This design was run with a modified .lib file in place of the original IHP SG13G2 PDK's. Gate delays, capacitances and power were changed (see the excerpt below), so these are not the results of the original IHP SG13G2. The PDK's .lef, .gds and wire RC files are unchanged.

$ cat config.mk
export PLATFORM = ihp-sg13g2
export DESIGN_NAME = tristate_bus_arbiter
export DESIGN_NICKNAME = d
export VERILOG_FILES = /design/src/rtl/tsbus_pkg.sv /design/src/rtl/tristate_bus_arbiter_pick.sv /design/src/rtl/tristate_bus_arbiter.sv
export SDC_FILE = /design/constraint.sdc
export NUM_CORES = 1
export LEC_CHECK = 0
export BUFFER_PORTS_ARGS = -buffer_cell sg13g2_buf_2
export CELL_PAD_IN_SITES_DETAIL_PLACEMENT = 2
export CELL_PAD_IN_SITES_GLOBAL_PLACEMENT = 2
export CORE_MARGIN = 30
export CORE_UTILIZATION = 30
export CTS_CLUSTER_SIZE = 7
export DETAILED_ROUTE_END_ITERATION = 10
export LIB_FILES = /design/modified/sg13g2_stdcell_typ_1p20V_25C.lib
export PLACE_DENSITY_LB_ADDON = 0.2
export SETUP_SLACK_MARGIN = 0.15
export SLEW_MARGIN = 10
export SYNTH_ARGS = -nofsm -noshare
export SYNTH_HDL_FRONTEND = slang
export SYNTH_SLANG_ARGS = --single-unit
export TNS_END_PERCENT = 5
$ cat constraint.sdc
create_clock -name clk -period 2.2 [get_ports clk]
set_clock_uncertainty 0.05 [all_clocks]
set_input_delay 0.55 -clock clk [delete_from_list [all_inputs] [get_ports clk]]
set_output_delay 0.55 -clock clk [all_outputs]
set_load 0.01 [all_outputs]
$ cat src/rtl/tsbus_pkg.sv
// Shared types, default widths and helpers for the tri-state bus arbiter.
package tsbus_pkg;

    typedef enum logic [1:0] {
        IDLE  = 2'd0,
        GRANT = 2'd1,
        TURN  = 2'd2
    } state_t;

    // Largest supported requester count; one-hot helper is sized for it.
    localparam int N_MAX      = 16;
    localparam int IDX_W_MAX  = 4;

    // Default parameterisation and the counter widths it implies.
    localparam int DEF_N           = 4;
    localparam int DEF_MAX_HOLD    = 4;
    localparam int DEF_TURN_CYCLES = 1;
    localparam int DEF_OWNER_W     = $clog2(DEF_N);
    localparam int DEF_HOLD_W      = $clog2(DEF_MAX_HOLD + 1);
    localparam int DEF_TURN_W      = $clog2(DEF_TURN_CYCLES + 1);

    // One-hot vector with bit idx set; callers keep the low N bits.
    function automatic logic [N_MAX-1:0] onehot(input logic [IDX_W_MAX-1:0] idx);
        return N_MAX'(1) << idx;
    endfunction

endpackage

$ cat src/rtl/tristate_bus_arbiter_pick.sv
// Round-robin search: first set request at or above ptr, wrapping mod N.
module rr_priority_pick #(
    parameter int N     = 4,
    parameter int PTR_W = 2
) (
    input  logic [N-1:0]     req,
    input  logic [PTR_W-1:0] ptr,
    output logic             found,
    output logic [PTR_W-1:0] idx
);

    localparam int SW = PTR_W + 1;

    logic [N-1:0]     rot;
    logic [PTR_W-1:0] k;
    logic [SW-1:0]    idx_sum;

    // Rotate so that the pointer position lands at bit 0.
    genvar gi;
    generate
        for (gi = 0; gi < N; gi++) begin : g_rot
            logic [SW-1:0]    sum;
            logic [PTR_W-1:0] pos;
            assign sum    = {1'b0, ptr} + SW'(gi);
            assign pos    = (sum >= SW'(N)) ? PTR_W'(sum - SW'(N)) : PTR_W'(sum);
            assign rot[gi] = req[pos];
        end
    endgenerate

    // Lowest set bit of the rotated vector, then undo the rotation.
    always_comb begin
        found = 1'b0;
        k     = '0;
        for (int i = N - 1; i >= 0; i--) begin
            if (rot[i]) begin
                found = 1'b1;
                k     = PTR_W'(i);
            end
        end
        idx_sum = {1'b0, ptr} + {1'b0, k};
        idx     = (idx_sum >= SW'(N)) ? PTR_W'(idx_sum - SW'(N)) : PTR_W'(idx_sum);
    end

endmodule

$ cat src/rtl/tristate_bus_arbiter.sv
// Round-robin owner selection for a shared bufif1 bus with tenure limit
// and an all-off turnaround gap between owners.
module tristate_bus_arbiter
    import tsbus_pkg::*;
#(
    parameter int N           = DEF_N,
    parameter int MAX_HOLD    = DEF_MAX_HOLD,
    parameter int TURN_CYCLES = DEF_TURN_CYCLES
) (
    input  logic                 clk,
    input  logic                 rst_n,
    input  logic [N-1:0]         req,
    output logic [N-1:0]         grant,
    output logic [$clog2(N)-1:0] owner,
    output logic                 bus_busy
);

    localparam int OWNER_W = $clog2(N);
    localparam int HOLD_W  = $clog2(MAX_HOLD + 1);
    localparam int TURN_W  = $clog2(TURN_CYCLES + 1);

    state_t               state_reg,  state_next;
    logic [N-1:0]         grant_reg,  grant_next;
    logic [OWNER_W-1:0]   owner_reg,  owner_next;
    logic [OWNER_W-1:0]   ptr_reg,    ptr_next;
    logic [HOLD_W-1:0]    hold_reg,   hold_next;
    logic [TURN_W-1:0]    turn_reg,   turn_next;

    logic                 pick_found;
    logic [OWNER_W-1:0]   pick_idx;
    logic [N_MAX-1:0]     pick_oh;

    rr_priority_pick #(
        .N     (N),
        .PTR_W (OWNER_W)
    ) u_pick (
        .req   (req),
        .ptr   (ptr_reg),
        .found (pick_found),
        .idx   (pick_idx)
    );

    assign pick_oh  = onehot(IDX_W_MAX'(pick_idx));
    assign grant    = grant_reg;
    assign owner    = owner_reg;
    assign bus_busy = |grant_reg;

    // State and output registers; reset drops every driver to high-Z at once.
    always_ff @(posedge clk or negedge rst_n) begin
        if (!rst_n) begin
            state_reg <= IDLE;
            grant_reg <= '0;
            owner_reg <= '0;
            ptr_reg   <= '0;
            hold_reg  <= '0;
            turn_reg  <= '0;
        end else begin
            state_reg <= state_next;
            grant_reg <= grant_next;
            owner_reg <= owner_next;
            ptr_reg   <= ptr_next;
            hold_reg  <= hold_next;
            turn_reg  <= turn_next;
        end
    end

    // Next-state logic: arbitrate in IDLE/end of TURN, enforce tenure in GRANT.
    always_comb begin
        state_next = state_reg;
        grant_next = grant_reg;
        owner_next = owner_reg;
        ptr_next   = ptr_reg;
        hold_next  = hold_reg;
        turn_next  = turn_reg;

        unique case (state_reg)
            IDLE: begin
                if (pick_found) begin
                    grant_next = pick_oh[N-1:0];
                    owner_next = pick_idx;
                    hold_next  = HOLD_W'(1);
                    state_next = GRANT;
                end
            end
            GRANT: begin
                if (req[owner_reg] && (hold_reg < HOLD_W'(MAX_HOLD))) begin
                    hold_next = hold_reg + HOLD_W'(1);
                end else begin
                    // Drop-out and tenure expiry on the same cycle is one release.
                    grant_next = '0;
                    ptr_next   = (owner_reg == OWNER_W'(N - 1)) ? '0
                                                                : owner_reg + OWNER_W'(1);
                    turn_next  = TURN_W'(1);
                    state_next = TURN;
                end
            end
            TURN: begin
                if (turn_reg >= TURN_W'(TURN_CYCLES)) begin
                    if (pick_found) begin
                        grant_next = pick_oh[N-1:0];
                        owner_next = pick_idx;
                        hold_next  = HOLD_W'(1);
                        state_next = GRANT;
                    end else begin
                        state_next = IDLE;
                    end
                end else begin
                    turn_next = turn_reg + TURN_W'(1);
                end
            end
            default: begin
                state_next = IDLE;
                grant_next = '0;
            end
        endcase
    end

endmodule
$ cat ihp-sg13g2_excerpts/config.mk
# From ihp-sg13g2/config.mk (excerpt)
# A value set with ?= is a default, which the design's own settings replace.
export DONT_USE_CELLS += \
sg13g2_lgcp_1 \
sg13g2_sighold \
sg13g2_slgcp_1 \
sg13g2_dfrbp_2
export IO_PLACER_V ?= Metal2
export IO_PLACER_H ?= Metal3
export MIN_ROUTING_LAYER    ?= Metal2
export MAX_ROUTING_LAYER    ?= Metal5
$ cat ihp-sg13g2_excerpts/tech.lef
# From ihp-sg13g2/lef/sg13g2_tech.lef (excerpt)
LAYER Metal1
  TYPE ROUTING ;
  DIRECTION HORIZONTAL ;
  PITCH 0.42 ;
  WIDTH 0.16 ;
END Metal1
LAYER Metal2
  TYPE ROUTING ;
  DIRECTION VERTICAL ;
  PITCH 0.48 ;
  WIDTH 0.20 ;
END Metal2
LAYER Metal3
  TYPE ROUTING ;
  DIRECTION HORIZONTAL ;
  PITCH 0.42 ;
  WIDTH 0.20 ;
END Metal3
LAYER Metal4
  TYPE ROUTING ;
  DIRECTION VERTICAL ;
  PITCH 0.48 ;
  WIDTH 0.20 ;
END Metal4
LAYER Metal5
  TYPE ROUTING ;
  DIRECTION HORIZONTAL ;
  PITCH 0.42 ;
  WIDTH 0.20 ;
END Metal5
# From ihp-sg13g2/lef/sg13g2_stdcell.lef (excerpt)
SITE CoreSite
  CLASS CORE ;
  SIZE 0.48 BY 3.78 ;
END CoreSite
$ cat ihp-sg13g2_excerpts/setRC.tcl
# From ihp-sg13g2/setRC.tcl (excerpt)
# Resistance in kohm and capacitance in pF, per um of wire. Final timing uses extracted values instead.
set_layer_rc -layer Metal2 -resistance 2.53519E-03 -capacitance 1.69121E-04
set_layer_rc -layer Metal3 -resistance 1.54329E-03 -capacitance 1.82832E-04
set_layer_rc -layer Metal4 -resistance 6.31424E-04 -capacitance 1.66454E-04
set_layer_rc -layer Metal5 -resistance 6.84051E-04 -capacitance 8.57431E-05
set_wire_rc -signal -resistance 2.07259E-03 -capacitance 1.73072E-04
set_wire_rc -clock -resistance 2.48603E-03 -capacitance 1.44812E-04
$ cat ihp-sg13g2_excerpts/modified/cells.lib
/* modified .lib (not the original values) */
/* Excerpt of the modified library that the flow read. Cells: for some kinds of gate, the type with
   the most instances after synthesis (run 1). Some cells of the worst setup path after synthesis
   (run 1) are included. Some of that path's arcs have their delay table, with only the index points
   near the path's slews and loads. Of an arc's conditions, only those that set its delay on the
   path are kept. The other tables are samples, cut to their first index points. Other cells,
   attributes and tables are omitted. */
/* /design/modified/sg13g2_stdcell_typ_1p20V_25C.lib (modified) */
library (sg13g2_stdcell_typ_1p20V_25C) {
  delay_model : table_lookup;
  capacitive_load_unit (1,pf);
  leakage_power_unit : "1pW";
  time_unit : "1ns";
  voltage_unit : "1V";
  nom_voltage : 1.2;
  power_lut_template (POWER_7x7ds1) {
    variable_1 : input_transition_time;
    variable_2 : total_output_net_capacitance;
  }
  lu_table_template (TIMING_DELAY_7x7ds1) {
    variable_1 : input_net_transition;
    variable_2 : total_output_net_capacitance;
  }
  power_lut_template (passive_POWER_7x1ds1) {
    variable_1 : input_transition_time;
  }
  cell (sg13g2_a21o_1) {
    area : 12.7008;
    cell_leakage_power : 63.3184;
    pin (X) {
      direction : "output";
      function : "((A1*A2)+B1)";
      timing () {
        related_pin : "B1";
        timing_sense : positive_unate;
        timing_type : combinational;
        when : "(A1 * !A2)";
        cell_fall (TIMING_DELAY_7x7ds1) {
          index_1 ("0.0186, 0.0966, 0.174");
          index_2 ("0.001, 0.0234, 0.039");
          values ( \
            "0.134309, 0.230582, 0.284144", \
            "0.182599, 0.279427, 0.333463", \
            "0.217775, 0.316866, 0.37119" \
          );
        }
      }
    }
    pin (A1) {
      direction : "input";
      capacitance : 0.00230994;
    }
    pin (A2) {
      direction : "input";
      capacitance : 0.00238624;
    }
    pin (B1) {
      direction : "input";
      capacitance : 0.00223689;
    }
  }
  cell (sg13g2_and2_1) {
    area : 9.072;
    cell_leakage_power : 110.088;
    pin (X) {
      direction : "output";
      function : "(A*B)";
      timing () {
        related_pin : "B";
        timing_sense : positive_unate;
        timing_type : combinational;
        cell_fall (TIMING_DELAY_7x7ds1) {
          index_1 ("0.174, 0.3294, 0.6408");
          index_2 ("0.001, 0.0234");
          values ( \
            "0.184919, 0.275187", \
            "0.235944, 0.331534", \
            "0.305916, 0.411766" \
          );
        }
      }
    }
    pin (A) {
      direction : "input";
      capacitance : 0.00292394;
    }
    pin (B) {
      direction : "input";
      capacitance : 0.00291654;
    }
  }
  cell (sg13g2_buf_4) {
    area : 14.5152;
    cell_leakage_power : 229.401;
    pin (X) {
      direction : "output";
      function : "A";
      timing () {
        related_pin : "A";
        timing_sense : positive_unate;
        timing_type : combinational;
        cell_rise (TIMING_DELAY_7x7ds1) {
          index_1 ("0.0186, 0.0966, 0.174");
          index_2 ("0.001, 0.0936, 0.156");
          values ( \
            "0.0977905, 0.202131, 0.262882", \
            "0.155336, 0.261309, 0.321743", \
            "0.196055, 0.305441, 0.365642" \
          );
        }
      }
    }
    pin (A) {
      direction : "input";
      capacitance : 0.00385024;
    }
  }
  cell (sg13g2_dfrbpq_1) {
    area : 48.9888;
    cell_leakage_power : 331.835;
    pin (Q) {
      direction : "output";
      function : "IQ";
      timing () {
        related_pin : "CLK";
        timing_sense : non_unate;
        timing_type : rising_edge;
        cell_rise (TIMING_DELAY_7x7ds1) {
          index_1 ("0.0186, 0.0966");
          index_2 ("0.001, 0.0234");
          values ( \
            "0.204769, 0.290238", \
            "0.253987, 0.34021" \
          );
        }
      }
    }
    pin (CLK) {
      direction : "input";
      capacitance : 0.00324053;
      internal_power () {
        rise_power (passive_POWER_7x1ds1) {
          index_1 ("0.0186, 0.0966, 0.174");
          values ( \
            "0.0142504, 0.013752, 0.0137861" \
          );
        }
      }
    }
    pin (D) {
      direction : "input";
      capacitance : 0.00166096;
    }
    pin (RESET_B) {
      direction : "input";
      capacitance : 0.00595139;
    }
    ff (IQ,IQN) {
      clear : "RESET_B'";
      clocked_on : "CLK";
      next_state : "D";
    }
  }
  cell (sg13g2_inv_1) {
    area : 5.4432;
    cell_leakage_power : 44.7323;
    pin (Y) {
      direction : "output";
      function : "!(A)";
      timing () {
        related_pin : "A";
        timing_sense : negative_unate;
        timing_type : combinational;
        cell_rise (TIMING_DELAY_7x7ds1) {
          index_1 ("0.0186, 0.0966, 0.174");
          index_2 ("0.001, 0.0234, 0.039");
          values ( \
            "0.034343, 0.141778, 0.213989", \
            "0.0665218, 0.212723, 0.287811", \
            "0.082597, 0.26892, 0.352766" \
          );
        }
      }
    }
    pin (A) {
      direction : "input";
      capacitance : 0.00312552;
    }
  }
  cell (sg13g2_mux2_1) {
    area : 18.144;
    cell_leakage_power : 142.877;
    pin (X) {
      direction : "output";
      function : "(!S*A0)+(S*A1)";
      timing () {
        related_pin : "A0";
        timing_sense : positive_unate;
        timing_type : combinational;
        cell_fall (TIMING_DELAY_7x7ds1) {
          index_1 ("0.0186, 0.0966, 0.174");
          index_2 ("0.001, 0.0234, 0.039");
          values ( \
            "0.106904, 0.188778, 0.230002", \
            "0.141661, 0.224734, 0.266165", \
            "0.167993, 0.253561, 0.295318" \
          );
        }
      }
    }
    pin (A0) {
      direction : "input";
      capacitance : 0.00278055;
    }
    pin (A1) {
      direction : "input";
      capacitance : 0.00288461;
    }
    pin (S) {
      direction : "input";
      capacitance : 0.00505031;
    }
  }
  cell (sg13g2_nand2_1) {
    area : 7.2576;
    cell_leakage_power : 33.3107;
    pin (Y) {
      direction : "output";
      function : "!(A*B)";
      timing () {
        related_pin : "A";
        timing_sense : negative_unate;
        timing_type : combinational;
        cell_rise (TIMING_DELAY_7x7ds1) {
          index_1 ("0.0186, 0.0966, 0.174");
          index_2 ("0.001, 0.0234");
          values ( \
            "0.0356673, 0.136371", \
            "0.0686178, 0.203335", \
            "0.0850615, 0.256394" \
          );
        }
      }
      internal_power () {
        related_pin : "B";
        rise_power (POWER_7x7ds1) {
          index_1 ("0.0186, 0.0966, 0.174");
          index_2 ("0.001, 0.0234, 0.039");
          values ( \
            "0.00205242, 0.00220766, 0.00218169", \
            "0.00189191, 0.00206443, 0.00206989", \
            "0.00201432, 0.00199954, 0.00203859" \
          );
        }
      }
    }
    pin (A) {
      direction : "input";
      capacitance : 0.00308795;
    }
    pin (B) {
      direction : "input";
      capacitance : 0.00318659;
    }
  }
  cell (sg13g2_nor2b_1) {
    area : 9.072;
    cell_leakage_power : 56.0109;
    pin (Y) {
      direction : "output";
      function : "!(A+!B_N)";
      timing () {
        related_pin : "A";
        timing_sense : negative_unate;
        timing_type : combinational;
        cell_rise (TIMING_DELAY_7x7ds1) {
          index_1 ("0.0186, 0.0966");
          index_2 ("0.001, 0.0234");
          values ( \
            "0.0512169, 0.243728", \
            "0.0844684, 0.294872" \
          );
        }
      }
    }
    pin (A) {
      direction : "input";
      capacitance : 0.00239725;
    }
    pin (B_N) {
      direction : "input";
      capacitance : 0.00185806;
    }
  }
  cell (sg13g2_o21ai_1) {
    area : 9.072;
    cell_leakage_power : 58.2544;
    pin (Y) {
      direction : "output";
      function : "!((A1+A2)*B1)";
      timing () {
        related_pin : "A2";
        timing_sense : negative_unate;
        timing_type : combinational;
        cell_fall (TIMING_DELAY_7x7ds1) {
          index_1 ("0.0966, 0.174, 0.3294");
          index_2 ("0.001, 0.0234");
          values ( \
            "0.103233, 0.278423", \
            "0.124198, 0.326126", \
            "0.148998, 0.402945" \
          );
        }
      }
      internal_power () {
        related_pin : "B1";
        rise_power (POWER_7x7ds1) {
          index_1 ("0.0186, 0.0966");
          index_2 ("0.001, 0.0234, 0.039");
          values ( \
            "0.00170888, 0.00222709, 0.0022194", \
            "0.00155412, 0.00198893, 0.00202825" \
          );
        }
      }
    }
    pin (A1) {
      direction : "input";
      capacitance : 0.00354013;
    }
    pin (A2) {
      direction : "input";
      capacitance : 0.00350763;
    }
    pin (B1) {
      direction : "input";
      capacitance : 0.00337011;
    }
  }
  cell (sg13g2_or3_1) {
    area : 12.7008;
    cell_leakage_power : 91.4423;
    pin (X) {
      direction : "output";
      function : "(A+B+C)";
      timing () {
        related_pin : "A";
        timing_sense : positive_unate;
        timing_type : combinational;
        cell_rise (TIMING_DELAY_7x7ds1) {
          index_1 ("0.0186, 0.0966, 0.174");
          index_2 ("0.001, 0.0234, 0.039");
          values ( \
            "0.0865056, 0.177144, 0.235715", \
            "0.141292, 0.232459, 0.290977", \
            "0.17854, 0.27117, 0.329637" \
          );
        }
      }
    }
    pin (A) {
      direction : "input";
      capacitance : 0.00233481;
    }
    pin (B) {
      direction : "input";
      capacitance : 0.00227487;
    }
    pin (C) {
      direction : "input";
      capacitance : 0.00216277;
    }
  }
  cell (sg13g2_xor2_1) {
    area : 14.5152;
    cell_leakage_power : 94.2567;
    pin (X) {
      direction : "output";
      function : "(A^B)";
      timing () {
        related_pin : "A";
        timing_sense : non_unate;
        timing_type : combinational;
        cell_rise (TIMING_DELAY_7x7ds1) {
          index_1 ("0.0186, 0.0966");
          index_2 ("0.001, 0.0234");
          values ( \
            "0.0763441, 0.247867", \
            "0.113541, 0.290897" \
          );
        }
      }
    }
    pin (A) {
      direction : "input";
      capacitance : 0.00545801;
    }
    pin (B) {
      direction : "input";
      capacitance : 0.00487883;
    }
  }
}
(results with the modified .lib)
# Word level (Yosys, flattened, before mapping)
# Index checks and enable logic that the tools add are counted.
# totals
reg_bits	14
word_cells	95
ramBits	0
mem_bits_ro	0
output_inout_bits	7
memories	0
latchBits	0
# classes
n_shift	1
multipliers	0
div_mod_pow	0
n_eq_ne	8
n_bitwise	1
magnitude_cmp	12
add_sub_neg	12
n_reduce_logical	12
n_mux	43
# op_table
operator	count
two-way mux 2 bit	15
< comparator 2 x 3 -> 1 bit (second input constant)	5
greater-or-equal comparator 3 bit (second input constant)	4
two-way mux 1 bit	12
two-way mux 4 bit	3
one-hot mux 4 bit (3 select lines)	1
binary-select mux 1 bit (select 2 bit)	5
!= test 2 bit (second input constant)	5
subtractor 2 x 1 -> 2 bit (second input constant)	5
two-way mux 3 bit	3
one-hot mux 3 bit (3 select lines)	1
AND reduction 3 bit	3
adder 2 x 2 -> 3 bit (second input constant)	2
one-hot mux 2 bit (3 select lines)	1
AND reduction 2 bit	3
equality test 2 bit (second input constant)	2
one-hot mux 2 bit (2 select lines)	1
nonzero test 2 bit	2
OR reduction 4 bit	1
left shift 1 x 2 -> 4 bit (first input constant)	1
adder 2 x 1 -> 3 bit (second input constant)	1
adder 2 x 2 -> 3 bit	1
adder 3 x 1 -> 3 bit (second input constant)	1
greater-or-equal comparator 2 x 3 -> 1 bit (second input constant)	1
10 further kinds	10

# Logic depth before layout (Yosys ltp)
# Gate-level depths: netlist (run 1).
# depth
word_depth	16
mapped_depth	6
ltp_nobuf	5

# By module
# From an unflattened synthesis (run 1), not the netlist that was laid out.
# hier_totals
hier_cells	89
hier_area_um2	1464.2
# by_module_without_submodules
mod	seq_area_each_um2	cells_per_inst	n_inst	area_per_inst_um2
tristate_bus_arbiter	685.8	72	1	1297.3
rr_priority_pick	0.0	17	1	166.9

# Least setup slack after synthesis (run 1)
# No wires, ideal clock.
# synth_path
kind	input to register
start	in req[1]
end	reg grant_reg[3] (netlist: grant[3])
t_required_ps	1988
path_buffers	0
path_stages	5
arrival_ps	1489
setup_slack_ps	499
cell_sequence	mux2_1 a22oi_1 o21ai_1 and2_1 a21o_1
# synth_via
elab_chain_cells	13
elab_cells_between_ends	29
cone_classes	add/sub (2); order compare (1); eq/ne (1); shift (1); mux (22); reduce/logical (2)
# synth_rtl
item	line_no	rtl
from (decl)	tristate_bus_arbiter.sv:12	input logic [N-1:0] req,
binary-select mux 1 bit (select 2 bit)	tristate_bus_arbiter_pick.sv:26	assign rot[gi] = req[pos];
two-way mux 1 bit (not written as such)	tristate_bus_arbiter_pick.sv:26	
two-way mux 2 bit (4 in a row)	tristate_bus_arbiter_pick.sv:35	if (rot[i]) begin
adder 2 x 2 -> 3 bit	tristate_bus_arbiter_pick.sv:40	idx_sum = {1'b0, ptr} + {1'b0, k};
greater-or-equal comparator 3 bit or subtractor 2 x 1 -> 2 bit (tied branches)	tristate_bus_arbiter_pick.sv:41	idx = (idx_sum >= SW'(N)) ? PTR_W'(idx_sum - SW'(N)) : PTR_W'(idx_sum);
two-way mux 2 bit	tristate_bus_arbiter_pick.sv:41	
left shift 1 x 2 -> 4 bit	tsbus_pkg.sv:24	return N_MAX'(1) << idx;
two-way mux 4 bit	tristate_bus_arbiter.sv:78, tristate_bus_arbiter.sv:99	
two-way mux 4 bit	tristate_bus_arbiter.sv:98	if (turn_reg >= TURN_W'(TURN_CYCLES)) begin
one-hot mux 4 bit (3 select lines)	tristate_bus_arbiter.sv:76	unique case (state_reg)
to (signal assigned)	tristate_bus_arbiter.sv:59	grant_reg <= grant_next;
to (decl)	tristate_bus_arbiter.sv:23	logic [N-1:0] grant_reg, grant_next;
# Several ways; a longest one is shown, not always the timed one. The select of a mux whose other input is x is not followed.
# A chain may end at the register's enable or synchronous reset.

# Worst setup path after layout (run 1)
# layout_path
start	in req[2]
end	reg grant_reg[3] (netlist: grant[3])
# Same word-level chain as after synthesis.

# The excerpt's cells in the synthesized netlist (run 1)
# synth_cell_usage
cell_type	count	total_area_um2
o21ai_1	22	199.6
dfrbpq_1	14	685.8
nand2_1	10	72.6
inv_1	7	38.1
nor2b_1	4	36.3
a21o_1	3	38.1
and2_1	3	27.2
mux2_1	2	36.3
or3_1	2	25.4
buf_4	1	14.5
xor2_1	1	14.5
types not in the excerpt (12)	21	219.5
all cells	90	1407.9

# Cell delays on the worst setup path before layout (run 1)
# No wires, ideal clock.
# synth_launch
kind	input to register
input_arrival_ns	0.5500
# synth_path_arcs
cell_type	arc	edge_in_out	input_transition_ns	load_cap_pF	arc_delay_ns
mux2_1	A0 -> X	fall -> fall	0.0000	0.0026	0.1044
a22oi_1	A2 -> Y	fall -> rise	0.0370	0.0168	0.2407
o21ai_1	A2 -> Y	rise -> fall	0.2688	0.0120	0.2545
and2_1	B -> X	fall -> fall	0.1796	0.0022	0.1915
a21o_1	B1 -> X	fall -> fall	0.0365	0.0017	0.1483
# synth_path_end
arrival_ns	1.4894
t_required_ns	1.9880
setup_slack_ns	0.4986

(results with the modified .lib)
==> flow_summary.ini, run 1 <==
[yosys]
synth_area_leader_cell = dfrbpq_1
synth_warnings = 1
synthDistinctLibCells = 23
synth.top_cell.area_share_pct = 48.7
syn_nets = 96
yosys-top-cells-area = dfrbpq_1, o21ai_1, nand2_1
syn_inst = 90
avgSynthCellArea_sq_um = 15.6
synth-seq-cells = 14
syn-cell-area_sq_um = 1410
synth_seq_area_share_pct = 48.7

[setup_path]
reg2regPathDepth = 4
r2r_start = owner[1]
endpoint_kind = flip-flop
crit_chain = buf_2 > nor2b_1 > o21ai_1 > o21ai_1 > nor3_1 > a21o_1
path_class = in2reg
required_ns = 2.26
start_kind = input pin
cp_top_family = compound AO/OA/AOI/OAI gates
arrival_ns = 1.88
cp_num_buf_inv = 1
crit_top_cell = o21ai_1
slowest_delay_ns = 0.34
path_max_fanout = 8
reg2reg_to = ptr_reg[0]
reg2reg_slack_ns = 0.40
cpMaxStageDelayCell = nor3_1

[floorplanning]
start_util_pct = 30.4
tap_cells = 0
rows = 18
die_h_um = 129
fp.coreArea_sq_um = 4640
io-pin-count = 13
die_area_sq_um = 16500
die_w_um = 129

[place]
place_area_sq_um = 1520
hpwl_um = 2630
dp_cells = 103
place_congestion = 0.472
io_buffer_count = 12

[clocking]
clock_latency_ns = 0.26
ctsRootBufferMaster = buf_2
clk_pin_slew_ns = 0.12
cts_setup_buffers = 0
post_cts_resized = 0
cts_tree = done
htreeDepth = 1
cts_buffer_depth = 2
cts_hold_buf = 0
clock-sinks = 14
numCtsBuffers = 3

[layout]
stdcell_count = 106
largest_reg_flops = 4
fin_area_sq_um = 1540
area_growth_pct = 9.66
post-route-util_pct = 33.3
fillCellCount = 334
layout.nets = 114
antennaDiodeCount = 0
drive_gt1_share_pct = 16.0

[sta]
max_freq_ghz = 0.551
whs_ns = 0.422
slew_violations = 0
finalHoldViolCount = 0
fin_crit_sh_pct = 82.5
rsz0062_at_grt = false
worst_pin_slew_ns = 0.408
relSlewSlack_pct = 83.7
setup-tns-final_ns = 0
finalCriticalPeriod_ns = 1.82
drv_fanout = 0
setup_violations = 0

[hold_path]
whs_path_depth = 1
hold_class = reg2reg
min_to = hold_reg[1]
min_from = hold_reg[1]

[pwr]
power.leakage_nw = 138
ir_drop_uv = 4410
p_per_area_nw_per_um2 = 734

[global_route]
grt_pass1_vias = 770
grt.total_usage_pct = 2.66
antenna_found_initial = 0
grt-ovfl-total = 0
grt_max_degree = 9
grt_pass1_wl_um = 4810

[drt]
antenna_left = 0
drtIter0Drc = 30
via_per_inst = 6.66
wl_per_cell_um = 29.3
firstDrtPassIters = 4
wirelength_um = 3100
routed-via-count = 706
drc = 0

[run_status]
outcome = finished clean

[flow_run]
cap_violations = 0
==> routing by layer <==
metal	share of wire [%]	track usage [%]	vias to the layer above	routed length [um]
Metal1	-	-	357	-
Metal2	57	7.03	345	1760
Metal3	43	3.97	4	1340
Metal4	0.19	0	0	6
Metal5	0	0	-	0
==> worst reg2reg max path, stage delays in order (launching register included) <==
cell	delay [ns]
dfrbpq_1	0.37
mux2_1	0.22
a22oi_1	0.30
nand2_1	0.40
o21ai_1	0.26
==> Yosys cell counts, drive strengths merged <==
cell type	number
nand2	10
a22oi	1
nor3	4
and2	3
nor2b	5
nand3	2
inv	7
nand2b	1
nor2	3
mux2	2
a21oi	3
or4	1
nor4	1
dfrbpq	14
xor2	1
or3	2
a221oi	1
nand3b	2
buf	2
o21ai	22
a21o	3
==> power breakdown <==
group | switching (mW) | total, mW | internal, mW
Clock | 0.0569 | 0.0924 | 0.0354
Combinational | 0.201 | 0.372 | 0.170
Sequential | 0.0568 | 0.669 | 0.612
Total | 0.315 | 1.13 | 0.818
==> logic make-up after synthesis <==
logic type | after synthesis | synth area share, %
multiplexers | 2 | 2.58
XOR/XNOR | 1 | 1.03
flip-flops | 14 | 48.7
AO/OA/AOI/OAI | 30 | 20.6
AND/OR/NAND/NOR | 34 | 22.8
buffers and inverters | 9 | 4.25
==> layout make-up <==
cell class                      count  area (sq um)  area share [%]
Clock buffer                        3          27.2            1.76
Inverter                            7          38.1            2.47
Timing Repair Buffer               15           131            8.46
Multi-Input combinational cell     67           662            42.9
Sequential cell                    14           686            44.4
==> placed cells by master (no fill, tap or decap), types with 2 or more instances in the layout <==
master	count
a21o_1	3
a21oi_1	3
and2_1	3
buf_1	3
buf_2	15
dfrbpq_1	14
inv_1	7
mux2_1	2
nand2_1	10
nand3_1	2
nand3b_1	2
nor2_1	3
nor2b_1	4
nor3_1	4
o21ai_1	22
or3_1	2
==> worst max-delay path by stage <==
stage	start	end	slack, ns	cells after the start
floorplan	req[1]	grant[3]	0.50	5
global placement	req[2]	grant[3]	0.12	6
detailed placement	req[2]	grant[3]	0.11	6
CTS	owner[1]	ptr_reg[0]	0.38	4
global route	owner[0]	grant[1]	0.21	5
finish	req[2]	grant[3]	0.38	6
==> metrics by stage <==
stage	worst slack, ns	total power, mW
3_3_place_gp	0.116	1.06
3_5_place_dp	0.112	1.07
2_1_floorplan	0.499	0.923
4_1_cts	0.375	1.15
6_report	0.385	1.13
5_1_grt	0.211	1.20
(Power assumes the default switching activity.)
==> run 2, diff against run 1 <==
Clock period 2.2 ns to 1.9 ns, I/O delays scaled along.
(results with the modified .lib)
==> run 2 against run 1 <==
Net effect:
- first-iteration DRC count is 13% lower
- critical endpoint unchanged
- sequential cell count did not move
- critical path depth up 2
- combinational power up 29%
==> flow_summary.ini, run 2 (synthesis results as in run 1) <==
[sta]
worst_pin_slew_ns = 0.313
rsz0062_at_grt = true
setup-tns-final_ns = 0
drv_fanout = 0
finalCriticalPeriod_ns = 1.71
finalHoldViolCount = 0
setup_violations = 0
slew_violations = 0
fin_crit_sh_pct = 89.9
max_freq_ghz = 0.585
relSlewSlack_pct = 87.5

[floorplanning]
die_area_sq_um = 16500
die_h_um = 129
io-pin-count = 13
tap_cells = 0
fp.coreArea_sq_um = 4640
rows = 18
start_util_pct = 30.4
die_w_um = 129

[clocking]
cts_buffer_depth = 2
ctsRootBufferMaster = buf_2
numCtsBuffers = 3
cts_hold_buf = 0
clk_pin_slew_ns = 0.12
clock-sinks = 14
cts_tree = done
htreeDepth = 1
clock_latency_ns = 0.26

[drt]
routed-via-count = 722
antenna_left = 0
route.metal3.wl_um = 1340
dr_wl_metal4_um = 5
drc = 0
wl_per_cell_um = 27.4
via_per_inst = 6.17
wl_metal2_um = 1860
drtIter0Drc = 26
wirelength_um = 3210
firstDrtPassIters = 4

[place]
place_congestion = 0.486
hpwl_um = 2550
io_buffer_count = 12

[global_route]
busiest_layer = Metal2
grtUsagemetal3_pct = 4.12
global_route.usage.metal2_pct = 7.66
grt.total_usage_pct = 2.84
grt_pass1_vias = 805
grt-ovfl-total = 0
antenna_found_initial = 0
grt_use_metal4_pct = 0
grt_max_degree = 9
grt_pass1_wl_um = 5100

[layout]
layout.nets = 125
mostFrequentLayoutCells = o21ai_1, buf_2, dfrbpq_1
post-route-util_pct = 35.4
final_common_cell = o21ai_1
fillCellCount = 334
drive_gt1_share_pct = 18.8
antennaDiodeCount = 0
largest_reg_flops = 4
area_growth_pct = 16.8

[pwr]
power.leakage_nw = 133
ir_drop_uv = 4690
p_int_uw = 987
clkPwrFrac_pct = 7.6
swShare_pct = 27.7
switchingPower_uw = 378
power_frac_seq_pct = 57.2
p_per_area_nw_per_um2 = 831
p_comb_share_pct = 35.1

[setup_path]
startpoint = req[3]
required_ns = 1.97
path_max_fanout = 5
path_class = in2reg
arrival_ns = 1.78
reg2reg_slack_ns = 0.20
start_kind = input pin
r2r_start = owner[1]
reg2reg_to = hold_reg[1]
endpoint_kind = flip-flop
reg2regPathDepth = 6

[flow_run]
cap_violations = 0

[hold_path]
min_to = state_reg[1]
whs_path_depth = 1
hold_class = reg2reg
min_from = turn_reg

[run_status]
outcome = finished clean
run 2: repair_timing:
item | CTS | global route
setup buffers | 2 | 2
pin swaps | 2 | 1
endpoints found under the setup margin | 7 | 9
resized for setup | 0 | 1
cloned | 0 | 0
run 2: how the worst max path moves through the flow:
stage	to	slack, ns	cells after the start
floorplan	grant[3]	0.27	5
CTS	grant[3]	0.12	5
global route	grant[2]	0.06	5
detailed placement	grant[2]	-0.09	6
finish	grant[3]	0.19	8
global placement	grant[3]	-0.07	7
run 2: cell type report:
cell class | count | area, sq um | share of cell area, %
inverter | 7 | 38.1 | 2.32
multi-input combinational | 67 | 670 | 40.7
sequential | 14 | 686 | 41.7
clock buffer | 3 | 27.2 | 1.66
timing repair buffer | 26 | 223 | 13.6
run 2: power groups by stage:
stage | registers, mW | clock network, mW | logic (mW)
3_3_place_gp | 0.795 | 0 | 0.442
3_5_place_dp | 0.800 | 0 | 0.445
4_1_cts | 0.783 | 0.110 | 0.467
2_1_floorplan | 0.783 | 0 | 0.285
5_1_grt | 0.797 | 0.118 | 0.541
6_report | 0.781 | 0.104 | 0.480
run 2: layer usage:
| metal | up-vias | share of wire, % |
|---|---|---|
| Metal1 | 382 | - |
| Metal2 | 338 | 58 |
| Metal3 | 2 | 42 |
| Metal4 | 0 | 0.16 |
| Metal5 | - | 0 |
run 2: through the flow:
step	setup slack [ns]	area [sq um]	std cells	power [mW]	hold WS, ns
floorplan	0.274	1410	90	1.07	0.339
global placement	-0.0732	1570	110	1.24	0.370
detailed placement	-0.0852	1570	110	1.25	0.389
CTS	0.116	1610	115	1.36	0.433
global route	0.0570	1640	117	1.46	0.460
finish	0.192	1640	117	1.37	0.424
run 2: worst max-delay path, cell delays in order:
cell     delay [ns]
buf_2          0.09
buf_2          0.14
nor2b_1        0.10
o21ai_1        0.17
o21ai_1        0.19
buf_1          0.18
nor3_2         0.20
a21o_1         0.23
